### src/rtl/fetch_pkg.sv
// Shared types and constants for the instruction-fetch front end.
// Latency: n/a (types only).
// Backpressure: n/a.
package fetch_pkg;

    localparam int unsigned XLEN_DEF = 32;
    localparam int unsigned ILEN_DEF = 32;

    // Byte distance between consecutive instruction words
    localparam logic [XLEN_DEF-1:0] PC_STEP = 32'd4;

    // One buffered fetch result as presented to decode
    typedef struct packed {
        logic [XLEN_DEF-1:0] pc;
        logic [ILEN_DEF-1:0] instr;
    } fetch_entry_t;

endpackage

### src/rtl/fetch_fifo.sv
// Synchronous FIFO of fetch entries with single-cycle flush.
// Latency: a pushed entry is visible at the head on the following cycle.
// Backpressure: none internally; the caller must not push when full or pop when empty.
module fetch_fifo
    import fetch_pkg::*;
#(
    parameter int unsigned DEPTH = 4,
    localparam int unsigned AW   = $clog2(DEPTH),
    localparam int unsigned CW   = $clog2(DEPTH + 1)
) (
    input  logic          clk,
    input  logic          rst_n,
    input  logic          push_i,
    input  fetch_entry_t  push_dat_i,
    input  logic          pop_i,
    input  logic          flush_i,
    output fetch_entry_t  head_o,
    output logic [CW-1:0] count_o,
    output logic          empty_o,
    output logic          full_o
);

    fetch_entry_t  mem_q [DEPTH];
    logic [AW-1:0] wr_ptr_q, rd_ptr_q;
    logic [CW-1:0] count_q;

    // Pointer and occupancy bookkeeping; flush wins over push/pop
    always_ff @(posedge clk or negedge rst_n) begin
        if (!rst_n) begin
            wr_ptr_q <= '0;
            rd_ptr_q <= '0;
            count_q  <= '0;
        end else if (flush_i) begin
            wr_ptr_q <= '0;
            rd_ptr_q <= '0;
            count_q  <= '0;
        end else begin
            if (push_i) wr_ptr_q <= wr_ptr_q + AW'(1);
            if (pop_i)  rd_ptr_q <= rd_ptr_q + AW'(1);
            count_q <= count_q + CW'(push_i) - CW'(pop_i);
        end
    end

    // Storage array; data needs no reset since occupancy gates visibility
    always_ff @(posedge clk) begin
        if (push_i && !flush_i) mem_q[wr_ptr_q] <= push_dat_i;
    end

    assign head_o  = mem_q[rd_ptr_q];
    assign count_o = count_q;
    assign empty_o = (count_q == '0);
    assign full_o  = (count_q == CW'(DEPTH));

endmodule

### src/rtl/fetch_prefetch.sv
// Instruction-fetch front end: owns the PC, prefetches sequential words, streams {pc,instr} to decode.
// Latency: redirect -> first instr_valid at target = 1 + memory latency + 1 cycles minimum.
// Backpressure: requests stop once in-flight plus buffered words reach DEPTH; optional FETCH_MISALIGN_EN halts on misaligned targets.
module fetch_prefetch
    import fetch_pkg::*;
#(
    parameter int unsigned     XLEN     = XLEN_DEF,
    parameter int unsigned     ILEN     = ILEN_DEF,
    parameter int unsigned     DEPTH    = 4,
    parameter logic [XLEN-1:0] RESET_PC = '0
) (
    input  logic            clk,
    input  logic            rst_n,
    input  logic            redirect_valid,
    input  logic [XLEN-1:0] redirect_target,
    output logic            imem_req_valid,
    input  logic            imem_req_ready,
    output logic [XLEN-1:0] imem_req_addr,
    input  logic            imem_rsp_valid,
    input  logic [ILEN-1:0] imem_rsp_data,
    output logic            instr_valid,
    input  logic            instr_ready,
    output logic [XLEN-1:0] instr_pc,
    output logic [ILEN-1:0] instr_data
`ifdef FETCH_MISALIGN_EN
    ,
    output logic            fetch_misaligned
`endif
);

    localparam int unsigned CW = $clog2(DEPTH + 1);

    logic [XLEN-1:0] pc_q, pc_d, rsp_pc_q, rsp_pc_d, target_ld;
    logic [CW-1:0]   outstanding_q, outstanding_d, drop_cnt_q, drop_cnt_d, q_count;
    logic            running_q, halted, credit_ok, req_fire, rsp_drop, push, pop, q_empty, q_full;
    fetch_entry_t    push_entry, head;

`ifdef FETCH_MISALIGN_EN
    logic halted_q;

    // Misaligned redirect halts issue until an aligned redirect arrives
    always_ff @(posedge clk or negedge rst_n) begin
        if (!rst_n)              halted_q <= 1'b0;
        else if (redirect_valid) halted_q <= (redirect_target[1:0] != 2'b00);
    end

    assign halted           = halted_q;
    assign fetch_misaligned = halted_q;
    assign target_ld        = redirect_target;
`else
    assign halted    = 1'b0;
    assign target_ld = redirect_target & ~XLEN'(3);
`endif

    // Words already requested plus words buffered may never exceed the queue size
    assign credit_ok      = ({1'b0, outstanding_q} + {1'b0, q_count}) < (CW + 1)'(DEPTH);
    assign imem_req_valid = running_q && !redirect_valid && credit_ok && !halted;
    assign imem_req_addr  = pc_q;
    assign req_fire       = imem_req_valid && imem_req_ready;

    // Responses owed to a flushed path are swallowed until drop_cnt reaches zero
    assign rsp_drop = imem_rsp_valid && (drop_cnt_q != '0);
    assign push     = imem_rsp_valid && (drop_cnt_q == '0) && !redirect_valid && !q_full;
    assign pop      = instr_valid && instr_ready && !redirect_valid;

    assign push_entry.pc    = rsp_pc_q;
    assign push_entry.instr = imem_rsp_data;

    // Next-state for PCs and counters; redirect overrides normal progress
    always_comb begin
        pc_d          = pc_q;
        rsp_pc_d      = rsp_pc_q;
        drop_cnt_d    = drop_cnt_q;
        outstanding_d = outstanding_q + CW'(req_fire) - CW'(imem_rsp_valid);
        if (redirect_valid) begin
            pc_d       = target_ld;
            rsp_pc_d   = target_ld;
            drop_cnt_d = outstanding_q - CW'(imem_rsp_valid);
        end else begin
            if (req_fire) pc_d = pc_q + XLEN'(PC_STEP);
            if (rsp_drop) drop_cnt_d = drop_cnt_q - CW'(1);
            if (push)     rsp_pc_d = rsp_pc_q + XLEN'(PC_STEP);
        end
    end

    // Fetch state registers
    always_ff @(posedge clk or negedge rst_n) begin
        if (!rst_n) begin
            pc_q          <= RESET_PC;
            rsp_pc_q      <= RESET_PC;
            outstanding_q <= '0;
            drop_cnt_q    <= '0;
            running_q     <= 1'b0;
        end else begin
            pc_q          <= pc_d;
            rsp_pc_q      <= rsp_pc_d;
            outstanding_q <= outstanding_d;
            drop_cnt_q    <= drop_cnt_d;
            running_q     <= 1'b1;
        end
    end

    fetch_fifo #(.DEPTH(DEPTH)) u_fifo (
        .clk        (clk),
        .rst_n      (rst_n),
        .push_i     (push),
        .push_dat_i (push_entry),
        .pop_i      (pop),
        .flush_i    (redirect_valid),
        .head_o     (head),
        .count_o    (q_count),
        .empty_o    (q_empty),
        .full_o     (q_full)
    );

    assign instr_valid = !q_empty;
    assign instr_pc    = head.pc;
    assign instr_data  = head.instr;

endmodule
### config.mk
export PLATFORM = asap7
export DESIGN_NAME = fetch_prefetch
export DESIGN_NICKNAME = d
export VERILOG_FILES = /design/src/rtl/fetch_pkg.sv /design/src/rtl/fetch_fifo.sv /design/src/rtl/fetch_prefetch.sv
export SDC_FILE = /design/constraint.sdc
export NUM_CORES = 1
export LEC_CHECK = 0
export BUFFER_PORTS_ARGS = -buffer_cell BUFx2_ASAP7_75t_R
export CORE_UTILIZATION = 60
export CORNER = WC
export DETAILED_ROUTE_END_ITERATION = 10
export PLACE_DENSITY = 0.81
export SLEW_MARGIN = 15
export SYNTH_ARGS = -nofsm -noshare
export SYNTH_HDL_FRONTEND = slang
export SYNTH_SLANG_ARGS = --single-unit
export TNS_END_PERCENT = 1
### constraint.sdc
# times in ps, capacitances in fF
create_clock -name clk -period 1285 [get_ports clk]
set_input_delay 192.75 -clock clk [delete_from_list [all_inputs] [get_ports clk]]
set_output_delay 192.75 -clock clk [all_outputs]
set_load 0.5 [all_outputs]
[After elaboration in Yosys (flattened, before gate mapping)]
Memory sizes are Yosys's and may differ from the RTL's.
Index checks and enable logic that the tools add are counted.
Cells by class
  add/subtract/negate cells: 11
  magnitude comparators: 1
  eq/ne operators: 1
  mux-type cells: 13
  reductions and logical operators: 20
Operator list (number)
  32-bit two-way mux: 4
  32-bit by 3-bit adder with 32-bit output, second input constant: 2
  1-bit logical AND: 10
  3-bit two-way mux: 3
  3-bit by 1-bit subtractor with 3-bit output: 3
  2-bit two-way mux: 4
  2-bit nonzero test: 4
  3-bit by 1-bit adder with 3-bit output: 2
  3-bit zero test: 2
  2-bit by 1-bit adder with 2-bit output, second input constant: 2
  3-bit by 3-bit adder with 4-bit output: 1
  4-bit by 3-bit less-than comparator with 1-bit output, second input constant: 1
  3-bit equality test, second input constant: 1
  1-bit zero test: 3
  3-bit nonzero test: 1
  3-bit by 1-bit subtractor with 3-bit output, second input constant: 1
  1-bit two-way mux: 2
Word-level totals
  register bits after elaboration: 78
  memory bits (writable): 256
  bits of input ports: 70
  output and inout bits: 98
  logic and storage cells: 55
  memories: 1
Memories
  u_fifo.mem_q: words 4, bits a word 64, read ports 1, clocked after Yosys merged registers in 0, write ports 1, line fetch_fifo.sv:23  | fetch_entry_t mem_q [DEPTH];

[Longest topological paths before layout]
Gate-level depths: netlist of the first run.
  word-level depth: 7
  depth in mapped cells: 10
  depth with buffers taken out: 8

[Hierarchy]
Synthesis of the first run repeated with hierarchy kept, for this count alone.
Unflattened totals
  cells, all modules: 2041
  area, all modules: 253.080 um^2
By module, submodules not included
  fetch_fifo: instances 1, cells each 1569, area each 191.508 um^2, sequential area each 77.303 um^2
  fetch_prefetch: instances 1, cells each 472, area each 61.571 um^2, sequential area each 25.398 um^2

[Least setup slack after synthesis of the first run]
No wires, ideal clock.
  path kind: input to register
  start: input port imem_rsp_valid
  end: register u_fifo.count_q[2] (netlist: u_fifo.count_o[2])
  library setup time: 34.0 ps
  data arrival time: 625.9 ps
  data required time: 1251.0 ps
  slack: 625.0 ps
  stages: 10
  path buffers: 3
  cell sequence: BUFx2 > AND4x1 > OA211x2 > BUFx3 > BUFx2 > OAI21x1 > FAx1 > XNOR2x2 > XNOR2x2 > AND2x2
On the way
  longest elaborated chain between the ends: 6
Ends and longest elaborated chain
  from (decl): line fetch_prefetch.sv:19  | input logic imem_rsp_valid,
  1-bit logical AND (3 in a row): line fetch_prefetch.sv:63  | assign push = imem_rsp_valid && (drop_cnt_q == '0) && !redirect_valid && !q_full;
  3-bit by 1-bit adder with 3-bit output: line fetch_fifo.sv:40  | count_q <= count_q + CW'(push_i) - CW'(pop_i);
  3-bit by 1-bit subtractor with 3-bit output: line fetch_fifo.sv:40
  3-bit two-way mux: line fetch_fifo.sv:33  | end else if (flush_i) begin
  to (signal assigned): line fetch_fifo.sv:40
  to (decl): line fetch_fifo.sv:25  | logic [CW-1:0] count_q;
Every way passes these cells.
A chain may end at the register's enable or synchronous reset.

[Final worst setup path of the first run]
  start: register u_fifo.rd_ptr_q[0]
  end: output port instr_pc[8]
On the way
  longest elaborated chain between the ends: 1
Ends and longest elaborated chain
  from (decl): line fetch_fifo.sv:24  | logic [AW-1:0] wr_ptr_q, rd_ptr_q;
  from (signal assigned): line fetch_fifo.sv:39  | if (pop_i) rd_ptr_q <= rd_ptr_q + AW'(1);
  memory read 4 x 64 bit
  to (decl): line fetch_prefetch.sv:23  | output logic [XLEN-1:0] instr_pc,
Every way passes these cells.

==> impl_metrics.yaml, run 1 <==
die:
  rows: 72
  fp.dieW_um: 21.7
  core_area_um2: 382
  die_area_um2: 472
  ios: 168
  start_util_pct: 61.1
  fp.dieH_um: 21.7
power_and_ir_drop:
  p_leak_nw: 2980
  p_int_mw: 0.582
  switching_share_pct: 29.5
  power.density_nw_per_um2: 3290
  seqPwrFrac_pct: 43.7
  p_switching_mw: 0.245
  ir_drop_mv: 1.23
  p_comb_share_pct: 33.9
  clockPowerShare_pct: 22.4
routing:
  viasPerCell: 7.64
  routedWlPerCell_um: 2.16
  dr.first_iter.drc_count: 471
  drc_errors: 0
  vias: 16400
  final_antenna_net_count: 0
  first_pass_iters: 4
  wirelength_um: 4620
clocking:
  cts_setup_buffers: 0
  numCtsBuffers: 41
  clock_path_buffers: 3
  clk_pin_slew_ps: 24
  cts_hold_buf: 0
  cts.sinks: 322
  clk_latency_ps: 148
  h-tree-depth: 2
  tritoncts: "done"
  root_buffer: "BUFx4"
  ctsResizeCount: 0
finish:
  num_antenna_cells: 0
  final_layout_size_suffix_gt1_share_pct: 29.2
  syn2layout_area_growth_pct: 8.09
  nets: 2046
setup_path:
  start_kind: "register"
  critical_path.max_fanout: 76
  reg2regPathDepth: 6
  worstReg2RegEnd: "u_fifo.mem_q[1][41]"
  endpoint_kind: "primary output"
  cp_data_required_time_ps: 1092
  reg2reg_from: "u_fifo.count_o[0]"
  worstSetupPathType: "reg -> out"
  arrival_ps: 715
  r2r_slack_ps: 548
synth:
  yosys-top-cells-area: "DFFHQNx1, DFFASRHQNx1, AO21x1"
  synth_largest_area_cell: "DFFHQNx1"
  avgSynthCellArea_um2: 0.128
  yosysWarningCount: 1
  ys_seq_elements: 322
  syn_area_um2: 234
  yosysSeqAreaShare_pct: 43.0
  syn_inst: 1829
  synth_top_area_share_pct: 31.0
  synth_cell_types: 39
grt:
  grt_overflow: 0
  grt_pass1_wl_um: 7290
  grt_start_max_net_pins: 95
  grt_pass1_vias: 14900
  grt.total_usage_pct: 11.6
timing:
  finalHoldViolations: 0
  skew_ps: 11.2
  period_share_pct: 70.6
  finalMaxSlewViolations: 0
  fin_setup_tns_ps: 0
  fmax_mhz: 1100
  tightest_slew_ps: 272
  rsz0062_at_grt: "false"
  timing.slew.headroom_pct: 14.9
  hold_ws_ps: 73.3
  finalCriticalPeriod_ps: 908
  setup_viol: 0
placed_design:
  numPortBuffers: 161
  place.gp.congestion: 0.559
  dp_hpwl_um: 2980
min_path:
  hold_start: "redirect_target[15]"
  holdPathStages: 3
  holdPathEnd: "rsp_pc_q[15]"
  min_path_type: "in -> reg"
status:
  outcome: "finished clean"
flow_run:
  maxCapViolations: 0
[per-stage QoR]
step	power [mW]	setup slack (ps)	util, %	cell area [µm²]	std cells
3_3_place_gp	0.648	444	63.6	243	2075
2_1_floorplan	0.584	625	-	237	1906
4_1_cts	0.834	398	66.1	252	2143
5_1_grt	0.861	357	66.1	252	2143
3_5_place_dp	0.653	444	63.6	243	2075
6_report	0.831	377	66.1	252	2143
[sequential cells by signal, indices dropped and copies added (netlist names)]
name and flops:
drop_cnt_q 3, outstanding_q 3, u_fifo.count_o 3, rsp_pc_q 30
u_fifo.rd_ptr_q 2, running_q 1, u_fifo.wr_ptr_q 2, imem_req_addr 30
u_fifo.mem_q 248
[worst max-delay path, cell delays in order, from the launching register on]
cell and delay (ps):
DFFASRHQNx1 88, BUFx5 99, BUFx3 153, NOR2x1 54, AO21x1 43, AO21x1 34, BUFx2 30
[power by group through the flow]
stage / Combinational, mW / Sequential (mW) / Clock, mW
4_1_cts: 0.284 / 0.363 / 0.187
2_1_floorplan: 0.226 / 0.358 / 0
6_report: 0.282 / 0.363 / 0.186
3_3_place_gp: 0.279 / 0.369 / 0
3_5_place_dp: 0.283 / 0.370 / 0
5_1_grt: 0.298 / 0.367 / 0.196
[cell type report]
cell class,instances,area (µm²)
Timing Repair Buffer,179,13.4
Fill cell,2002,130
Multi-Input combinational cell,1155,113
Clock buffer,64,9.17
Clock inverter,4,0.335
Sequential cell,322,100
Inverter,196,8.60
Tie cell,79,3.46
Tap cell,144,4.20
[layer usage]
metal  part of all wire (%)  track usage [%]  wire [µm]
M7                        0                0          0
M6                        0                0          0
M5                      2.7             2.47        125
M4                       12             3.34        566
M3                       49             23.4       2250
M2                       36             27.2       1680
[kinds of logic after synthesis]
group                    synth area share, %
adder cells (fa/ha/maj)                0.287
XOR/XNOR                                1.59
buffers and inverters                   8.65
other                                 0.0375
AO/OA/AOI/OAI                           25.0
AND/OR/NAND/NOR                         21.5
flip-flops                              43.0
[cells in the final DEF (no fill, tap or decap), types with 5 or more instances in the layout]
cell type | synthesis | routed
AO21x1 | 310 | 310
DFFHQNx1 | 248 | 248
INVx1 | 196 | 195
BUFx2 | 139 | 185
AND2x2 | 149 | 149
NOR2x1 | 146 | 146
NAND2x1 | 135 | 135
TIEHIx1 | 1 | 75
DFFASRHQNx1 | 74 | 74
OA211x2 | 71 | 71
OA21x2 | 65 | 65
AOI21x1 | 64 | 64
BUFx8 | 0 | 37
OR4x1 | 32 | 32
OR3x1 | 26 | 26
XNOR2x2 | 19 | 19
OR2x2 | 18 | 18
OR5x1 | 18 | 18
OAI21x1 | 16 | 16
AO32x1 | 14 | 14
AND3x1 | 13 | 13
AO221x1 | 11 | 11
AO22x1 | 9 | 9
AO222x2 | 7 | 7
AND4x1 | 6 | 6
NOR3x1 | 6 | 6
BUFx4 | 0 | 5
BUFx4f | 0 | 5
BUFx5 | 0 | 5
[synth_stat cells, drive strengths merged]
cell,number
NAND2,135
AO31,2
DFFHQN,248
NAND3,1
OR2,18
AO222,7
AO221,11
AND2,149
OA211,71
OAI22,2
AOI22,1
BUF,154
XNOR2,21
OA21,65
INV,196
OR4,32
AOI21,64
AO22,9
OR5,18
OA31,1
TIEHI,1
AOI211,1
AO32,14
AND3,13
AND5,4
AO21,310
NOR2,146
OR3,26
DFFASRHQN,74
OAI21,16
TIELO,1
AND4,6
FA,2
MAJ,2
NOR3,6
XOR2,2
[worst max-delay path by stage]
| stage | startpoint | to | slack [ps] |
|---|---|---|---|
| finish | u_fifo.rd_ptr_q[0] | instr_pc[8] | 377 |
| global route | u_fifo.rd_ptr_q[0] | instr_pc[7] | 357 |
| CTS | u_fifo.rd_ptr_q[0] | instr_pc[27] | 398 |
| detailed placement | redirect_valid | u_fifo.mem_q[1][56] | 444 |
| global placement | redirect_valid | u_fifo.mem_q[1][34] | 444 |
| floorplan | imem_rsp_valid | u_fifo.count_o[2] | 625 |
Power figures use the tool's default switching activity.
==> run 2, diff against run 1 <==
CORE_UTILIZATION = 54   (was 60)
PLACE_DENSITY = 0.77   (was 0.81)
clock period = 820 ps   (was 1285 ps; I/O delays follow)
==> run 2 against run 1 <==
Cell count up 0.98%. Wire length up 2.4%. Combinational power up 56%. Via count up 0.15%. Utilization down 6.3 points. Non-clock buffer count up 9. Clock power up 62%. Sequential power up 57%.
==> impl_metrics.yaml, run 2 (synthesized netlist as in run 1, its figures left out) <==
finish:
  design_area_um2: 254
  top_register: "u_fifo.mem_q"
  syn2layout_area_growth_pct: 8.89
  n_fill_cell: 2173
  mostFrequentLayoutCells: "AO21x1, DFFHQNx1, INVx1"
  num_antenna_cells: 0
  stdcell_count: 2164
  final_layout_size_suffix_gt1_share_pct: 29.6
  largest_reg_flops: 248
  nets: 2056
  mostFrequentLayoutCell: "AO21x1"
timing:
  fin_setup_tns_ps: 0
  timing.slew.headroom_pct: 12.0
  tightest_slew_ps: 282
  period_share_pct: 91.6
  fin_ws_ps: 69.2
  skew_ps: 13.3
  fmax_mhz: 1330
  setup_viol: 0
  finalCriticalPeriod_ps: 751
  finalHoldViolations: 0
  rsz0062_at_grt: "false"
  finalMaxSlewViolations: 0
power_and_ir_drop:
  switching_share_pct: 29.4
  p_switching_mw: 0.386
  p_int_mw: 0.923
  clockPowerShare_pct: 23.0
  seqPwrFrac_pct: 43.4
  p_comb_share_pct: 33.6
  ir_drop_mv: 2.46
  power.density_nw_per_um2: 5160
  power_mw: 1.31
  p_leak_nw: 3020
die:
  rows: 76
  die_area_um2: 520
  start_util_pct: 54.9
  fp.dieW_um: 22.8
  ios: 168
  core_area_um2: 426
  fp.dieH_um: 22.8
setup_path:
  cp_cell_sequence: "INVx2 -> BUFx3 -> OA211x2 -> AO21x1 -> BUFx2"
  reg2reg_from: "u_fifo.count_o[0]"
  critPathLaunch: "u_fifo.rd_ptr_q[1]"
  critical_path.max_fanout: 59
  endpoint_kind: "primary output"
  cpPeakStageDelay_ps: 147
  r2r_slack_ps: 186
  worstSetupPathType: "reg -> out"
  arrival_ps: 628
  cp_data_required_time_ps: 697
  cp_slowest_cell: "DFFASRHQNx1"
  start_kind: "register"
placed_design:
  place.gp.congestion: 0.552
  dp_slack_ps: 152
  postPlaceCellArea_um2: 244
  dp_hpwl_um: 3060
  dp_cells: 2086
  numPortBuffers: 161
routing:
  drc_errors: 0
  viasPerCell: 7.58
  vias: 16400
  final_antenna_net_count: 0
  wirelength_um: 4730
  routedWlPerCell_um: 2.19
  dr.first_iter.drc_count: 403
  first_pass_iters: 4
grt:
  grt_pass1_vias: 15200
  grt_pass1_wl_um: 7480
  grt_overflow: 0
  grt.total_usage_pct: 11.0
  grt_start_max_net_pins: 95
clocking:
  ctsResizeCount: 0
  clk_latency_ps: 149
  clk_pin_slew_ps: 22
  numCtsBuffers: 42
  clock_path_buffers: 3
  tritoncts: "done"
  h-tree-depth: 2
  cts.sinks: 322
  root_buffer: "BUFx4"
flow_run:
  maxCapViolations: 0
status:
  outcome: "finished clean"
min_path:
  min_path_type: "in -> async"
==> run 2: cell count changes in the layout (fill, tap and decap cells not counted), sizes merged <==
cell,change
BUF,+13
CKINVDC,+1
INV,-1
==> run 2: per-layer routing <==
layer  wire [µm]  GRT usage [%]  share of wire [%]
M6             0              0                  0
M5           124           2.55                2.6
M3          2290           22.4                 48
M7             0              0                  0
M2          1750           26.1                 37
M4           562           2.73                 12
==> run 2: metrics by stage <==
step	hold WS (ps)	util [%]
after CTS	0.683	59.7
after global routing	0.0425	59.8
after floorplan	76.7	-
after detailed placement	79.5	57.2
final	6.26	59.8
after global placement	78.4	57.2
==> run 2: path summary, 6_finish.rpt <==
kind | end | cells past startpoint
min in group clk | rsp_pc_q[6] | 3
hold / removal | imem_req_addr[30] | 1
max in group asynchronous | rsp_pc_q[19] | 2
hold reg to reg | u_fifo.mem_q[2][36] | 1
setup reg to reg | u_fifo.mem_q[0][27] | 7
setup / recovery | instr_pc[13] | 5
==> run 2: power by group through the flow <==
stage	Combinational, mW	Sequential, mW	Clock (mW)
floorplan	0.352	0.561	0
global placement	0.436	0.579	0
detailed placement	0.442	0.580	0
CTS	0.444	0.569	0.304
global route	0.468	0.574	0.318
finish	0.440	0.569	0.302
==> run 2: final cells by class <==
cell class	count	area [µm²]	share of cell area, %
sequential	322	100	39.5
clock inverter	4	0.481	0.189
multi-input combinational	1155	113	44.4
tap	152	4.43	1.74
timing repair buffer	188	14.3	5.62
inverter	196	8.59	3.38
clock buffer	68	9.78	3.85
tie	79	3.46	1.36
==> run 2: repair_timing <==
item | 4_1_cts | 5_1_grt
hold endpoints to repair | 1 | 5
hold buffers | 1 | 5
setup buffers | 0 | 0
==> run 2: critical path: cells and delay by family (launching register included) <==
family | cells | cell delay, ps
flip-flops | 1 | 147
AO/OA/AOI/OAI | 2 | 146
buffers and inverters | 3 | 172
==> run 3, diff against run 2 <==
CORE_UTILIZATION = 55   (was 54)
PLACE_DENSITY = 0.78   (was 0.77)
SYNTH_HIERARCHICAL = 1   (was not set)
SYNTH_MINIMUM_KEEP_SIZE = 0   (was not set)
==> run 3 against run 2 <==
Synthesized area is 8.4% higher. Global-route usage is 1.1 points higher. Sequential power is 14% lower.
==> impl_metrics.yaml, run 3 <==
grt:
  grt_start_max_net_pins: 122
  grt_pass1_vias: 17200
  grt.total_usage_pct: 12.1
  grt_overflow: 0
  grt_pass1_wl_um: 8950
synth:
  async_reset_ff_share_pct: 22.4
  synth_top_area_share_pct: 29.5
  yosysMostFrequentCell: "INVx1"
  yosys.area_share.simple_pct: 21.7
  avgSynthCellArea_um2: 0.124
  yosysWarningCount: 33
  synth_compound_area_share_pct: 23.2
  synth_xor_area_share_pct: 1.20
  yosysSeqAreaShare_pct: 40.6
  synth_largest_area_cell: "DFFHQNx1"
  syn_area_um2: 253
  synth_comb_area_leader: "compound AO/OA/AOI/OAI gates"
  yosys-top-cells-area: "DFFHQNx1, AO21x1, DFFASRHQNx1"
  ys_seq_elements: 330
  synthFlopType: "DFFHQNx1"
  synth_fa_ha_area_share_pct: 0.161
  synth_cell_types: 42
  ys_top_cells_by_count: "INVx1, AO21x1, DFFHQNx1, AND5x1, BUFx2"
  syn_inst: 2041
die:
  ios: 168
  fp.dieH_um: 23.5
  rows: 79
  core_area_um2: 456
  start_util_pct: 55.5
  die_area_um2: 550
  fp.dieW_um: 23.5
clocking:
  tritoncts: "done"
  cts_hold_buf: 0
  h-tree-depth: 1
  ctsResizeCount: 0
  clk_pin_slew_ps: 24
  cts.sinks: 330
  cts_setup_buffers: 0
  root_buffer: "BUFx8"
  clk_latency_ps: 129
  numCtsBuffers: 20
  clock_path_buffers: 3
timing:
  hold_ws_ps: 17.3
  finalCriticalPeriod_ps: 749
  fmax_mhz: 1330
  fin_setup_tns_ps: 0
  rsz0062_at_grt: "false"
  period_share_pct: 91.4
  skew_ps: 13.9
  setup_viol: 0
  finalMaxSlewViolations: 0
  finalHoldViolations: 0
  timing.slew.headroom_pct: 8.30
  tightest_slew_ps: 293
placed_design:
  postPlaceCellArea_um2: 259
  numPortBuffers: 163
  dp_hpwl_um: 3410
  dp_cells: 2270
  place.gp.congestion: 0.550
routing:
  viasPerCell: 8.51
  wirelength_um: 5830
  routedWlPerCell_um: 2.52
  first_pass_iters: 4
  final_antenna_net_count: 0
  dr.first_iter.drc_count: 553
  vias: 19700
  drc_errors: 0
power_and_ir_drop:
  power_mw: 1.10
  p_leak_nw: 3170
  power.density_nw_per_um2: 4100
  ir_drop_mv: 2.72
setup_path:
  worstSetupPathType: "reg -> out"
  cp_data_required_time_ps: 697
  reg2regPathDepth: 7
  endpoint_kind: "primary output"
  critical_path.max_fanout: 85
  start_kind: "register"
  arrival_ps: 626
min_path:
  min_path_type: "in -> async"
finish:
  multi_input_area_um2: 117
  top_register: "u_fifo/mem_q"
  nets: 2210
  final_layout_size_suffix_gt1_share_pct: 23.3
  largest_reg_flops: 256
  syn2layout_area_growth_pct: 5.67
  design_area_um2: 267
  n_fill_cell: 2400
  stdcell_count: 2310
  seq_area_um2: 103
  num_antenna_cells: 0
  mostFrequentLayoutCells: "INVx1, AO21x1, DFFHQNx1"
status:
  outcome: "finished clean"
flow_run:
  maxCapViolations: 0
run 3: path summary, 6_finish.rpt:
| check | start | to | slack [ps] |
|---|---|---|---|
| worst min-delay path | rst_n | outstanding_q[0] | 17 |
| max in group asynchronous | rst_n | rsp_pc_q[8] | 611 |
| min in group clk | redirect_target[10] | imem_req_addr[10] | 27 |
| worst min register to register | u_fifo/mem_q[0][41] | u_fifo/mem_q[0][41] | 81 |
| worst max-delay path | u_fifo/rd_ptr_q[0] | instr_data[16] | 71 |
| worst max register to register | u_fifo/count_o[0] | u_fifo/mem_q[2][4] | 179 |
run 3: area by class of cell:
| type | instances | area share, % |
|---|---|---|
| Multi-Input combinational cell | 1151 | 43.8 |
| Sequential cell | 330 | 38.4 |
| Timing Repair Buffer | 200 | 5.94 |
| Inverter | 350 | 5.80 |
| Clock buffer | 31 | 2.72 |
| Tap cell | 158 | 1.72 |
| Tie cell | 85 | 1.39 |
| Clock inverter | 5 | 0.196 |
run 3: power by group:
group          switching [mW]  leakage [nW]  internal [mW]  total, mW
logic                   0.168          2170          0.160      0.330
clock network           0.132           161          0.145      0.277
registers              0.0320           841          0.457      0.490
total                   0.332          3170          0.762       1.10
run 3: cell families (layout without fill, tap and decap cells):
group	count (synthesis)	after routing
buffers and inverters	557	586
XOR/XNOR	19	19
flip-flops	330	330
other	3	85
AND/OR/NAND/NOR	532	532
AO/OA/AOI/OAI	598	598
adder cells (fa/ha/maj)	2	2
run 3: layer usage:
metal  track usage [%]  share of wire, %  vias up  wire [µm]
M1                   -                 -     7332          -
M6                   0                 0        0          0
M5                1.46               1.7        2         99
M3                24.9                49     1627       2840
M7                   0                 0        -          0
M2                30.0                37    10600       2150
M4                2.43                13      111        733
run 3: through the flow:
step                      utilization, %  setup WS, ps
after floorplan                        -          78.0
after global placement              56.7           152
after detailed placement            56.7           149
after CTS                           58.5           112
after global routing                58.6          76.9
final                               58.6          70.8
run 3: critical path, cell delays in order (launching register included):
cell         delay [ps]
DFFASRHQNx1          93
BUFx6f               66
BUFx6f               88
NAND2x1              31
OA211x2              66
AO21x1               40
BUFx2                33
